### src/rtl/sseg_pkg.sv
// sseg_pkg
// Shared seven-segment definitions used by both the display encoder and the
// capture/decode side:
//   SSEG_STABLE_DEFAULT - default number of identical samples before capture
//   SSEG_BLANK_N        - raw (active-low) segment bus value with all segments off
//   SSEG_GLYPH          - active-high gfedcba glyph codes for hex values 0..F
//   anode_onehot_low()  - true when exactly one active-low anode is asserted
//   sseg_glyph_code()   - hex value to active-high glyph code (encoder side)
package sseg_pkg;

    localparam int unsigned SSEG_STABLE_DEFAULT = 4;

    localparam logic [6:0] SSEG_BLANK_N = 7'h7F;

    localparam logic [6:0] SSEG_GLYPH [16] = '{
        7'h3F, 7'h06, 7'h5B, 7'h4F, 7'h66, 7'h6D, 7'h7D, 7'h07,
        7'h7F, 7'h6F, 7'h77, 7'h7C, 7'h39, 7'h5E, 7'h79, 7'h71
    };

    function automatic logic anode_onehot_low(input logic [3:0] anode);
        logic hit;
        case (anode)
            4'b1110: hit = 1'b1;
            4'b1101: hit = 1'b1;
            4'b1011: hit = 1'b1;
            4'b0111: hit = 1'b1;
            default: hit = 1'b0;
        endcase
        return hit;
    endfunction

    function automatic logic [6:0] sseg_glyph_code(input logic [3:0] value);
        return SSEG_GLYPH[value];
    endfunction

endpackage

### src/rtl/sseg_to_hex.sv
// sseg_to_hex
// Combinational decode of a raw active-low 7-segment pattern (gfedcba).
// Ports:
//   seg   [6:0] in  - raw segment bus bits, active-low
//   hex   [3:0] out - decoded value, 0 when the pattern is not a glyph
//   known       out - pattern matches one of the sixteen glyphs
//   blank       out - all segments off
module sseg_to_hex (
    input  logic [6:0] seg,
    output logic [3:0] hex,
    output logic       known,
    output logic       blank
);
    import sseg_pkg::*;

    logic [6:0] seg_on_s;

    assign seg_on_s = ~seg;

    // Glyph codes are unique, so OR-accumulating the matches yields the single hit.
    always_comb begin
        hex   = 4'h0;
        known = 1'b0;
        blank = (seg == SSEG_BLANK_N);
        for (int i = 0; i < 16; i++) begin
            hex   = hex | ((seg_on_s == SSEG_GLYPH[i]) ? 4'(i) : 4'h0);
            known = known | (seg_on_s == SSEG_GLYPH[i]);
        end
    end

endmodule

### src/rtl/sseg_capture.sv
// sseg_capture
// Snoops a multiplexed 4-digit active-low seven-segment display bus and
// recovers the shown hex digits. A digit is captured once per stable run,
// when the same {Anode, SSeg} sample has been seen STABLE_CYCLES (2..15)
// consecutive edges with exactly one anode asserted.
// Ports:
//   clk          in  - system clock, rising edge
//   rst          in  - synchronous active-high reset
//   SSeg   [7:0] in  - bit 7 DP, bits 6:0 segments g..a, active-low
//   Anode  [3:0] in  - digit enables, active-low
//   Hex   [15:0] out - captured values, digit n in Hex[4n+3:4n]
//   DP     [3:0] out - captured decimal points, active-high
//   digit_valid  out - digit n last captured a recognised glyph
//   err    [3:0] out - digit n last captured a non-blank unknown pattern
//   frame_done   out - one-cycle pulse once all four digits were captured
module sseg_capture
    import sseg_pkg::*;
#(
    parameter int unsigned STABLE_CYCLES = SSEG_STABLE_DEFAULT
) (
    input  logic        clk,
    input  logic        rst,
    input  logic [7:0]  SSeg,
    input  logic [3:0]  Anode,
    output logic [15:0] Hex,
    output logic [3:0]  DP,
    output logic [3:0]  digit_valid,
    output logic [3:0]  err,
    output logic        frame_done
);

    localparam logic [3:0] STABLE_C = 4'(STABLE_CYCLES);

    logic [11:0] sample_r;
    logic [3:0]  cnt_r;
    logic [3:0]  seen_r;
    logic [15:0] hex_r;
    logic [3:0]  dp_r;
    logic [3:0]  valid_r;
    logic [3:0]  err_r;
    logic        frame_done_r;

    logic        onehot_s;
    logic        same_s;
    logic        capture_s;
    logic [3:0]  cnt_nxt_s;
    logic [3:0]  cap_mask_s;
    logic [3:0]  seen_nxt_s;
    logic [15:0] hex_nxt_s;
    logic [3:0]  dp_nxt_s;
    logic [3:0]  valid_nxt_s;
    logic [3:0]  err_nxt_s;
    logic [3:0]  dec_hex_s;
    logic        dec_known_s;
    logic        dec_blank_s;

    sseg_to_hex u_dec (
        .seg   (SSeg[6:0]),
        .hex   (dec_hex_s),
        .known (dec_known_s),
        .blank (dec_blank_s)
    );

    assign onehot_s = anode_onehot_low(Anode);
    assign same_s   = ({Anode, SSeg} == sample_r);

    // Run-length counter: saturates so a held pattern reaches STABLE_C only once.
    always_comb begin
        cnt_nxt_s = 4'd0;
        if (!onehot_s) begin
            cnt_nxt_s = 4'd0;
        end else if (!same_s) begin
            cnt_nxt_s = 4'd1;
        end else if (cnt_r >= STABLE_C) begin
            cnt_nxt_s = STABLE_C;
        end else begin
            cnt_nxt_s = cnt_r + 4'd1;
        end
    end

    // Capture on the edge where the count first reaches STABLE_C.
    assign capture_s  = onehot_s && (cnt_nxt_s == STABLE_C) && (cnt_r != STABLE_C);
    assign cap_mask_s = capture_s ? ~Anode : 4'h0;

    // Per-digit output update and frame tracking for the capturing digit.
    always_comb begin
        hex_nxt_s   = hex_r;
        dp_nxt_s    = dp_r;
        valid_nxt_s = valid_r;
        err_nxt_s   = err_r;
        for (int n = 0; n < 4; n++) begin
            if (cap_mask_s[n]) begin
                dp_nxt_s[n]    = ~SSeg[7];
                valid_nxt_s[n] = dec_known_s;
                err_nxt_s[n]   = ~dec_known_s & ~dec_blank_s;
                if (dec_known_s) begin
                    hex_nxt_s[4*n +: 4] = dec_hex_s;
                end else begin
                    hex_nxt_s[4*n +: 4] = hex_r[4*n +: 4];
                end
            end else begin
                hex_nxt_s[4*n +: 4] = hex_r[4*n +: 4];
            end
        end
        // A full frame clears the seen bits, but a capture in the same cycle
        // already counts toward the next frame.
        if (seen_r == 4'hF) begin
            seen_nxt_s = cap_mask_s;
        end else begin
            seen_nxt_s = seen_r | cap_mask_s;
        end
    end

    // State and output registers with synchronous reset.
    always_ff @(posedge clk) begin
        if (rst) begin
            sample_r     <= 12'hFFF;
            cnt_r        <= 4'd0;
            seen_r       <= 4'h0;
            hex_r        <= 16'h0000;
            dp_r         <= 4'h0;
            valid_r      <= 4'h0;
            err_r        <= 4'h0;
            frame_done_r <= 1'b0;
        end else begin
            sample_r     <= {Anode, SSeg};
            cnt_r        <= cnt_nxt_s;
            seen_r       <= seen_nxt_s;
            hex_r        <= hex_nxt_s;
            dp_r         <= dp_nxt_s;
            valid_r      <= valid_nxt_s;
            err_r        <= err_nxt_s;
            frame_done_r <= (seen_r == 4'hF);
        end
    end

    assign Hex         = hex_r;
    assign DP          = dp_r;
    assign digit_valid = valid_r;
    assign err         = err_r;
    assign frame_done  = frame_done_r;

endmodule
### config.mk
export PLATFORM = asap7
export DESIGN_NAME = sseg_capture
export DESIGN_NICKNAME = d
export VERILOG_FILES = /design/src/rtl/sseg_pkg.sv /design/src/rtl/sseg_to_hex.sv /design/src/rtl/sseg_capture.sv
export SDC_FILE = /design/constraint.sdc
export NUM_CORES = 1
export LEC_CHECK = 0
export ABC_CLOCK_PERIOD_IN_PS = 280
export BUFFER_PORTS_ARGS = -buffer_cell BUFx2_ASAP7_75t_R
export CAP_MARGIN = 20
export CORE_MARGIN = 2.5
export CORE_UTILIZATION = 45
export CORNER = BC
export CTS_BUF_LIST = BUFx4_ASAP7_75t_R BUFx8_ASAP7_75t_R
export DETAILED_ROUTE_END_ITERATION = 16
export PLACE_DENSITY_LB_ADDON = 0.3
export SLEW_MARGIN = 20
export SYNTH_ARGS = -nofsm -noshare
export SYNTH_HDL_FRONTEND = slang
export SYNTH_HIERARCHICAL = 1
export SYNTH_MINIMUM_KEEP_SIZE = 0
export SYNTH_SLANG_ARGS = --single-unit
### constraint.sdc
# times in ps, capacitances in fF
create_clock -name clk -period 280 [get_ports clk]
set_clock_uncertainty 10 [all_clocks]
set_input_delay 56 -clock clk [delete_from_list [all_inputs] [get_ports clk]]
set_output_delay 56 -clock clk [all_outputs]
set_load 0.5 [all_outputs]
==> results, run 1 <==
- The post-CTS setup repair buffer count is 0.
- The startpoint of the most critical hold path is Anode[0].
- The post-CTS resize count is 0.
- For this run the aggregate overflow at the end of global routing stands at 0.
- The clock net sink count is 48.
- The proportion of layout cells with a drive suffix above 1 is 0.392.
- Including well taps, the total number of placed cells is 415.
- The detailed router placed 2684 vias in this run.
- The setup TNS is 0 ps.
- The run finished with clean final reports.
- The worst register-to-register path has a setup slack of 66 ps.
- The kind of cell with the highest combined delay on the critical path is compound AO/OA/AOI/OAI gates.
- The length in cells of the worst reg-to-reg path is 6.
- The routed wirelength normalized by instance count is 1.79 um.
- The netlist area before placement is 38.1 sq um.
- The floorplan has 33 rows.
- The final critical-path setup slack is 37.5 ps.
- The number of antenna diodes in the final layout is 0.
- After detailed routing, the total wire length is 754 um.
- The number of storage elements in the synthesis netlist is 48.
- Setup repair after global routing left no endpoint under its margin.
- Data on the critical path is required at its endpoint by 312 ps.
- The worst register-to-register path ends at digit_valid[3].
- In the post-synthesis netlist, the biggest area contributors are DFFHQNx1, AO21x1, NOR2x1.
- The net total in the final layout is 370.
- In this run the clock root is driven by a BUFx4.
- The delay of the slowest critical-path stage is 26 ps.
- The post-placement setup slack is -12.5 ps.
- The initial utilization of the core area, before any placement, comes to 0.469.
- The multi-input gate area in the final layout is 19.9 sq um.
- The worst setup path is captured at a flop.
- By count the netlist is led by DFFHQNx1, INVx1, AO21x1, NOR2x1, OA211x2.
- Synthesis produced a netlist with a net count of 319.
- The maximum root-to-sink buffer count is 2.
- The last weighted congestion value of the routability-driven placer is 0.550.
- Among the stages of the critical path, the cell type that occurs most often is OR3x2.
- The vertical die dimension is 14.2 um.
- Dividing the detail-routed via count by the number of cells gives 6.38.
- During I/O placement, the number of pins put on the boundary was 43.
- The endpoint arrival time on the critical path is 275 ps.
- The number of buffers inserted by port buffering is 42.
- In this run, distinct cell masters in the synthesized netlist total 38.
- The max-slew violation count is 0.
- TritonCTS built the clock tree.
- The clock network fraction of total power is 0.279.
- For this design, the CTS-stage hold fixing added 0 buffers.
- Traced cell by cell, the critical path runs through BUFx2, INVx5, OA211x2, AO32x1, OR3x2, OR3x2, INVx1, OR3x1, AO31x2, NOR2x1, AO22x2.
- The launching element type of the critical path is a primary input.
- The depth of the CTS H-tree is 2.
- The number of clock buffers added by TritonCTS is 5.
- The estimated wirelength of the detail-placed design is 608 um.
- For this run, the number of standard cells in the final layout without fillers is 421.
- The die span in x is 14.2 um.
- The first global-routing pass estimated 1190 um of wire.
- The share of synthesized area in the top cell type comes to 0.367.
- The combinational cell fraction of total power is 0.146.
- The worst pin sits at a relative slew slack of 0.750.
- The largest individual stage delay along the critical path comes from the cell OA211x2.
- The filler cells instantiated in the layout total 457.
- In this run the power spent charging and discharging nets is 0.118 mW.
- Clock-pin slew was measured on the worst setup and hold paths at 20 ps.
- At the pin with the least slew margin, the transition time is 80.0 ps.
- For this run, the leading register cell type out of synthesis is DFFHQNx1.
- In this run the power density over the cells is 10400 mW/mm^2.
- The number of buffers and inverters on the critical path is 3.
- The maximum VDD drop is 2950 uV.
- The count of nets left with antenna violations once routing finished came out at 0.
- After detailed routing, the number of remaining DRC violations is 0.
- For hold timing, the worst endpoint is sample_r[8].
- The number of hold violations in the final report is 0.
- The cell accounting for the most synthesized area is DFFHQNx1.
- The die footprint is 202 sq um.
- Clock latency on the worst-skew pair, taken at its later pin, is 43 ps.
- The worst path needs 243 ps of the cycle, external delays included.
- The worst register-to-register path begins at sample_r[4].
- In this run the worst path has a maximum fanout of 5.
- From synthesis to final layout, the design area changed by 14.6%.
- Of the total power, the share spent switching nets is 0.260.
- The sequential element share of the synthesized area is 0.367.
- After synthesis, the share of flip-flops with an asynchronous set or reset is 0.
- The area used by sequential logic in the layout is 14.0 sq um.
- Cell internal power was estimated by the tool at 0.337 mW.
- The total track usage is 0.0457.
- The pin count of the biggest net entering global routing is 33.
- The reported leakage power is 28.8 nW.
- During synthesis, Yosys emitted a total of 33 warnings.
- Based on the critical path, the design can be clocked at up to 4120 MHz.
- The via count of the first global-routing pass came to 2447.
- The final setup violation count is 0.
- The average instance area after synthesis is 0.125 sq um.
- The class of the tightest hold or removal check is in2reg.
- The count of mapped cells out of synthesis is 305.
- The count of routing violations after the opening detailed-route iteration is 63.
- The part of the cycle the worst path needs is 0.866.
- The worst hold path was traced through 2 stages.
- The max-capacitance violation count is 0.
- The pre-antenna-repair detailed-routing pass consisted of 3 iterations.
- The area of the core is 81.3 sq um.
- The sequential group share of total power is 0.575.
- The critical path class is in2reg.
-- state kept, by name (all words and copies together), names as in the netlist --
signal       count
digit_valid      4
DP               4
sample_r        12
err              4
frame_done       1
seen_r           4
Hex             16
cnt_r            3
-- power by group through the flow --
stage | Clock (mW) | Combinational [mW] | Sequential (mW)
global route | 0.134 | 0.0693 | 0.261
floorplan | 0 | 0.0536 | 0.271
finish | 0.127 | 0.0665 | 0.261
detailed placement | 0 | 0.0662 | 0.271
global placement | 0 | 0.0659 | 0.271
CTS | 0.128 | 0.0664 | 0.261
-- cell families (layout without fill, tap and decap cells) --
kind of cell             after synthesis  in the layout  synth area share
buffers and inverters                 69            119             0.109
XOR/XNOR                              15             15            0.0643
adder cells (fa/ha/maj)                2              2           0.00689
flip-flops                            48             48             0.367
AND/OR/NAND/NOR                      110            110             0.274
AO/OA/AOI/OAI                         61             61             0.178
-- layout make-up --
cell class / count / share of cell area
Multi-Input combinational cell: 188 / 0.457
Sequential cell: 48 / 0.321
Timing Repair Buffer: 63 / 0.114
Inverter: 50 / 0.0518
Tap cell: 66 / 0.0441
Clock buffer: 5 / 0.0117
Clock inverter: 1 / 0.00167
-- metal layers --
metal / GRT usage / wire length (um)
M2: 0.102 / 307
M3: 0.0871 / 340
M4: 0.0227 / 85
M5: 0.0101 / 20
M6: 0 / 0
M7: 0 / 0
-- cell usage in the layout (no fill, tap or decap), types with 10 or more instances in the layout --
| cell | synthesis | routed |
|---|---|---|
| AND3x1 | 13 | 13 |
| XNOR2x2 | 11 | 11 |
| BUFx3 | 1 | 20 |
| AO21x1 | 26 | 26 |
| NOR2x1 | 26 | 26 |
| AND4x1 | 12 | 12 |
| OR3x1 | 10 | 10 |
| OA211x2 | 18 | 18 |
| DFFHQNx1 | 48 | 48 |
| INVx1 | 48 | 48 |
| OR2x2 | 16 | 16 |
| BUFx2 | 10 | 42 |
| OR4x1 | 11 | 11 |
-- stage by stage --
stage	total power, mW	hold slack [ps]	utilization	instance area, sq um
after floorplan	0.325	35.8	-	38.1
final	0.455	21.5	0.537	43.7
after global placement	0.337	36.6	0.530	43.1
after CTS	0.456	21.3	0.537	43.7
after detailed placement	0.338	37.0	0.530	43.1
after global routing	0.465	20.2	0.537	43.7
-- how the worst max path moves through the flow --
stage | startpoint | to | cells past startpoint
after CTS | SSeg[0] | digit_valid[3] | 11
after global placement | SSeg[0] | digit_valid[3] | 11
after global routing | SSeg[1] | digit_valid[3] | 11
after floorplan | SSeg[0] | Hex[4] | 11
after detailed placement | SSeg[0] | digit_valid[3] | 11
final | SSeg[0] | digit_valid[3] | 11
No activity file was read; power rests on OpenSTA's default activity.
==> inputs of run 2 (changes only) <==
- RECOVER_POWER: default -> 100
==> results, run 2 (same netlist as run 1, synthesis figures left out) <==
- The count of standard-cell rows is 33 (unchanged).
- The number of clock buffers inserted by TritonCTS was 5 (unchanged).
- The number of hold violations in the final report came to 0 (unchanged).
- The relative area change from synthesis to final layout is 14.3%.
- The estimated wirelength of the detail-placed design was 608 um (unchanged).
- The fraction of the core area covered by cells at the end of the flow is 0.536 (-0.00143).
- The final antenna-violating net count is 0 (unchanged).
- The length in cells of the worst reg-to-reg path is 6 (unchanged).
- The reg-to-reg critical path startpoint is sample_r[4].
- The critical path required time came to 306 ps (-7 ps).
- The number of DRC violations after detailed routing is 0 (unchanged).
- The max-slew violation count came to 0 (unchanged).
- The via count of the first global-routing pass is 2447 (unchanged).
- The part of the cycle the worst path needs is 0.874 (+0.00736).
- The last weighted congestion value of the routability-driven placer came to 0.550 (unchanged).
- The final setup violation count is 0 (unchanged).
- The tightest min-delay check is of the in2reg type.
- The routed wirelength normalized by instance count was 1.79 um (unchanged).
- The clock transition at the registers of the reported paths came to 20 ps (about the same).
- The clock net sink count came to 48 (unchanged).
- The initial standard-cell utilization of the core was 0.469 (unchanged).
- The number of hold buffers added after CTS is 0 (unchanged).
- The worst setup path is launched from a primary input.
- The clock insertion delay at the later pin of the skew report is 43 ps (about the same).
- The post-CTS setup repair buffer count was 0 (unchanged).
- The library cells used most frequently in the layout, excluding fill and tap cells, are DFFHQNx1, INVx1, BUFx2, NOR2x1, AO21x1.
- The depth of the CTS H-tree is 2 (unchanged).
- The sum of routed wire segments on M2 is 308 um (+0.33%).
- The count of routing violations after the opening detailed-route iteration is 63 (unchanged).
- The flow ran to the end, and the final reports show no timing, DRC or antenna violations.
- The post-detailed-routing wire length is 754 um (unchanged).
- The top-level port count came to 43 (unchanged).
- The cell depth of the worst min-delay path came to 2 (unchanged).
- The number of buffers inserted by port buffering came to 42 (unchanged).
- The count of TritonRoute iterations in the first routing pass is 4 (+1).
- The area of all placed cells without fillers was 43.6 sq um (-0.27%).
- The achievable frequency was 4090 MHz (-0.84%).
- The peak fanout along the critical path was 18 (+13).
- In this run the clock root is driven by a BUFx4.
- The pin slew with the least headroom to its limit is 113 ps (+33.5 ps).
- The pin count of the biggest net entering global routing is 33 (unchanged).
- The worst slew margin relative to its limit is 0.645 (-0.105).
- The die footprint was 202 sq um (unchanged).
- The vertical die dimension is 14.2 um (unchanged).
- The die span in x is 14.2 um (unchanged).
- TritonCTS built the clock tree.
- The reported leakage power is 28.5 nW (-1.0%).
- The area after detailed placement is 43.1 sq um (unchanged).
- The max-capacitance violation count came to 0 (unchanged).
- The M3 wire length is 340 um (unchanged).
- The endpoint arrival time on the critical path came to 270 ps (-5 ps).
- Setup repair after global routing left no endpoint under its margin.
- The worst-case hold path end point is sample_r[8].
- The sum of overflow across all layers after global routing came to 0 (unchanged).
- The number of filler instances in the final layout is 460 (+0.66%).
- The overall power consumption is 0.454 mW (about the same).
- The routed length on M4 is 85 um (unchanged).
- The startpoint of the most critical hold path is Anode[0].
- The post-CTS resize count is 0 (unchanged).
- The proportion of layout cells with a drive suffix above 1 is 0.389 (-0.00282).
- The number of diodes added for antenna fixing was 0 (unchanged).
- The maximum VDD drop is 2940 uV (-0.45%).
- The power per cell area came to 10400 mW/mm^2 (+0.23%).
- The worst setup path is captured at a flop.
- The per-cell via count in the routed design was 6.38 (about the same).
- The setup TNS is 0 ps (unchanged).
- The number of flip-flops under the largest register name came to 16 (unchanged).
- The maximum root-to-sink buffer count is 2 (unchanged).
- The routed via count came to 2686 (+0.075%).
- The setup path with the least slack is of type in2reg.
- The net total in the final layout is 370 (unchanged).
- The minimum period implied by the final worst setup slack is 245 ps (+2.06 ps).
- The total track usage is 0.0457 (unchanged).
- The highest metal layer with signal wires is M5.
- The first-pass GRT wire length is 1190 um (unchanged).
- The area of the core is 81.3 sq um (unchanged).
- The register-to-register setup slack is 48 ps (-18 ps).
- The endpoint identified for the worst register-to-register timing path is digit_valid[3].
[run 2: worst max-delay path by stage]
stage,start,end
6_report,SSeg[2],digit_valid[3]
5_1_grt,SSeg[1],digit_valid[3]
4_1_cts,SSeg[0],digit_valid[3]
3_5_place_dp,SSeg[0],digit_valid[3]
3_3_place_gp,SSeg[0],digit_valid[3]
2_1_floorplan,SSeg[0],Hex[4]
[run 2: cell type report]
class	count	area [sq um]	share of cell area
flip-flops and latches	48	14.0	0.321
well taps	66	1.92	0.0442
inverters	50	2.26	0.0519
repair buffers	63	4.86	0.111
multi-input cells	188	19.9	0.458
clock inverters	1	0.0729	0.00167
clock buffers	5	0.510	0.0117
[run 2: critical path, stage by stage]
cell and delay (ps):
BUFx2 18, BUFx2 22, XNOR2x2 27, OR4x1 31, OR3x1 30, BUFx2 33
NOR2x1 24, AO22x2 23
[run 2: report_power, final]
part           switching (mW)  total [mW]  internal [mW]
logic                  0.0343      0.0663         0.0320
registers             0.00217       0.261          0.259
clock network          0.0816       0.127         0.0453
[run 2: layer usage]
layer	global-route usage	up-vias
M4	0.0227	24
M2	0.102	1391
M1	-	1126
M3	0.0871	145
M5	0.0101	0
M6	0	0
M7	0	-
[run 2: metrics by stage]
step                hold slack (ps)  worst slack [ps]  std cells
finish                         21.5              35.4        421
floorplan                      35.8              3.63        305
detailed placement             37.0             -12.5        415
global placement               36.6             -10.6        415
CTS                            21.3              37.2        421
global route                   20.2              31.8        421
==> inputs of run 3 (changes only) <==
- ABC_AREA: default -> 1
- REMOVE_ABC_BUFFERS: default -> 1
- SLEW_MARGIN: 20 -> 25
==> results, run 3 <==
- The flow ran to the end, and the final reports show no timing, DRC or antenna violations.
- The final setup violation count was 0 (unchanged).
- The die span in x is 14.9 um (+5.0%).
- The die footprint is 222 sq um (+10%).
- The area share of the leading cell type in the synthesized netlist was 0.317 (-0.0509).
- By instance count, the leading cell after synthesis is DFFHQNx1.
- Leaving out fill and tap cells, the most frequent cell in the layout is DFFHQNx1.
- The number of unique standard cell types used by synthesis is 33 (-13%).
- The number of DRC violations after detailed routing is 0 (unchanged).
- The part of the cycle the worst path needs is 0.872 (-0.00116).
- The launching element of the worst setup path is sample_r[7].
- The max-capacitance violation count was 0 (unchanged).
- The count of routing violations after the opening detailed-route iteration is 27 (-57%).
- The endpoint of the worst register-to-register path is Hex[14].
- The number of diodes added for antenna fixing is 0 (unchanged).
- The number of hold buffers added after CTS is 0 (unchanged).
- The average instance area after synthesis is 0.132 sq um (+5.4%).
- The depth of the CTS H-tree came to 2 (unchanged).
- The vertical die dimension is 14.9 um (+5.0%).
- The count of standard-cell rows is 35 (+6.1%).
- The power per cell area is 10100 mW/mm^2 (-3.6%).
- The reported leakage power is 30.7 nW (+8.0%).
- The number of clock buffers inserted by TritonCTS came to 5 (unchanged).
- The maximum VDD drop is 2640 uV (-10%).
- The max-slew violation count is 0 (unchanged).
- The estimated wirelength of the detail-placed design is 560 um (-7.8%).
- Setup repair after global routing left no endpoint under its margin.
- The number of placed instances with taps included was 438 (+5.5%).
- The pin slew with the least headroom to its limit is 153 ps (+39.1 ps).
- The fraction of synthesis flops using an asynchronous set or reset pin is 0 (unchanged).
- The maximum root-to-sink buffer count was 2 (unchanged).
- The M3 wire length is 321 um (-5.6%).
- The via count of the first global-routing pass came to 2443 (-0.16%).
- The biggest area contributor in the post-synthesis netlist is DFFHQNx1.
- The clock net sink count is 48 (unchanged).
- The routed via count was 2535 (-5.6%).
- The count of mapped cells out of synthesis came to 336 (+10%).
- The number of buffers inserted by port buffering is 42 (unchanged).
- The number of flip-flops under the largest register name is 16 (unchanged).
- The achievable frequency is 4090 MHz (+0.13%).
- The warning count from the yosys run is 33 (unchanged).
- The peak fanout along the critical path is 14 (-4).
- The area of all placed cells without fillers came to 49.1 sq um (+13%).
- The initial standard-cell utilization of the core is 0.476 (+0.00760).
- The pin count of the biggest net entering global routing is 37 (+12%).
- The worst setup path is launched from a flop.
- The sequential element share of the synthesized area came to 0.317 (-0.0509).
- The first-pass GRT wire length is 1150 um (-3.9%).
- In the synthesized netlist, the cells that appear most often are DFFHQNx1, INVx1, NAND2x1.
- The area after detailed placement was 48.7 sq um (+13%).
- The length in cells of the worst reg-to-reg path was 9 (+3).
- The post-CTS setup repair buffer count was 0 (unchanged).
- The minimum period implied by the final worst setup slack is 244 ps (-0.326 ps).
- The register-to-register setup slack is 36 ps (-12 ps).
- The routed wirelength normalized by instance count is 1.55 um (-14%).
- The routed length on M4 is 49 um (-42%).
- The clock transition at the registers of the reported paths is 22 ps (+3 ps).
- The area of the core was 92.9 sq um (+14%).
- The library cells used most frequently in the layout, excluding fill and tap cells, are DFFHQNx1, INVx1, NAND2x1, BUFx2, OAI21x1.
- The count of TritonRoute iterations in the first routing pass was 2 (-2).
- The critical path capture point type is a flop.
- The final antenna-violating net count is 0 (unchanged).
- The worst setup path is of the reg2reg kind.
- The per-cell via count in the routed design is 5.68 (-11%).
- The tightest hold margin is 20.6 ps (-0.875 ps).
- The post-detailed-routing wire length came to 690 um (-8.5%).
- The number of storage elements in the synthesis netlist is 48 (unchanged).
- The netlist area before placement is 44.2 sq um (+16%).
- The clock tree from TritonCTS is built.
- The endpoint arrival time on the critical path was 270 ps (about the same).
- The critical path required time came to 305 ps (about the same).
- The net total in the final layout is 389 (+5.1%).
- The reg-to-reg critical path startpoint is sample_r[7].
- The worst slew margin relative to its limit is 0.523 (-0.122).
- The capture point of the worst path is Hex[14].
- The top-level port count is 43 (unchanged).
- The sum of routed wire segments on M2 came to 293 um (-4.9%).
- The total track usage came to 0.0387 (-0.00699).
- The relative area change from synthesis to final layout is 11.1%.
- The number of hold violations in the final report is 0 (unchanged).
- The clock insertion delay at the later pin of the skew report is 44 ps (about the same).
- The filler-free cell count of the finished design came to 446 (+5.9%).
- The sum of overflow across all layers after global routing is 0 (unchanged).
- In the synthesized netlist the dominant register cell turns out to be DFFHQNx1.
- The cell sitting at the root of the clock tree is a BUFx4.
- The last weighted congestion value of the routability-driven placer is 0.503 (-8.5%).
- By area the synthesized netlist is led by DFFHQNx1, NAND2x1, OAI21x1.
- The post-CTS resize count came to 0 (unchanged).
- The proportion of layout cells with a drive suffix above 1 is 0.367 (-0.0217).
- The class of the tightest hold or removal check is in2reg.
-- run 3: per-layer routing --
layer | part of all wire | GRT usage | vias to the layer above
M1 | - | - | 1096
M2 | 0.42 | 0.0869 | 1340
M3 | 0.47 | 0.0723 | 76
M4 | 0.071 | 0.0172 | 23
M5 | 0.036 | 0.0120 | 0
M6 | 0 | 0 | 0
M7 | 0 | 0 | -
-- run 3: logic make-up after synthesis --
family | share of synthesized area
XOR/XNOR | 0.0508
buffers and inverters | 0.109
AO/OA/AOI/OAI | 0.129
AND/OR/NAND/NOR | 0.394
flip-flops | 0.317
-- run 3: area by class of cell --
class / count / area, sq um
fill: 510 / 43.8
multi-input combinational: 211 / 25.2
sequential: 48 / 14.0
timing repair buffer: 50 / 4.17
inverter: 59 / 2.84
tap: 70 / 2.04
clock buffer: 6 / 0.685
clock inverter: 2 / 0.175
-- run 3: report_power, final --
part	internal (mW)	switching, mW	total [mW]
Sequential	0.259	0.00171	0.261
Combinational	0.0316	0.0483	0.0799
Clock	0.0641	0.0894	0.154
-- run 3: critical path, stage by stage, from the launching register on --
cell	delay [ps]
DFFHQNx1	40
XOR2x2	22
NAND2x1	10
NOR2x1	14
NAND2x2	9
NOR2x1	38
NAND3x2	18
BUFx2	39
NOR3x1	18
NOR2x1	10
-- run 3: worst min-delay path by stage --
stage	startpoint	to	slack, ps	cells past startpoint
after floorplan	err[0]	err[0]	25	1
after global placement	DP[3]	DP[3]	26	1
after detailed placement	DP[3]	DP[3]	27	1
after CTS	rst	digit_valid[1]	20	2
after global routing	rst	digit_valid[1]	22	2
final	rst	digit_valid[1]	21	2
-- run 3: stage by stage --
step	power, mW	TNS (ps)	utilization	setup WS [ps]
final	0.494	0	0.529	35.7
after global routing	0.508	0	0.529	26.9
after CTS	0.498	0	0.533	64.0
after detailed placement	0.352	0	0.524	12.0
after global placement	0.351	0	0.524	14.4
after floorplan	0.331	-851	-	-57.3
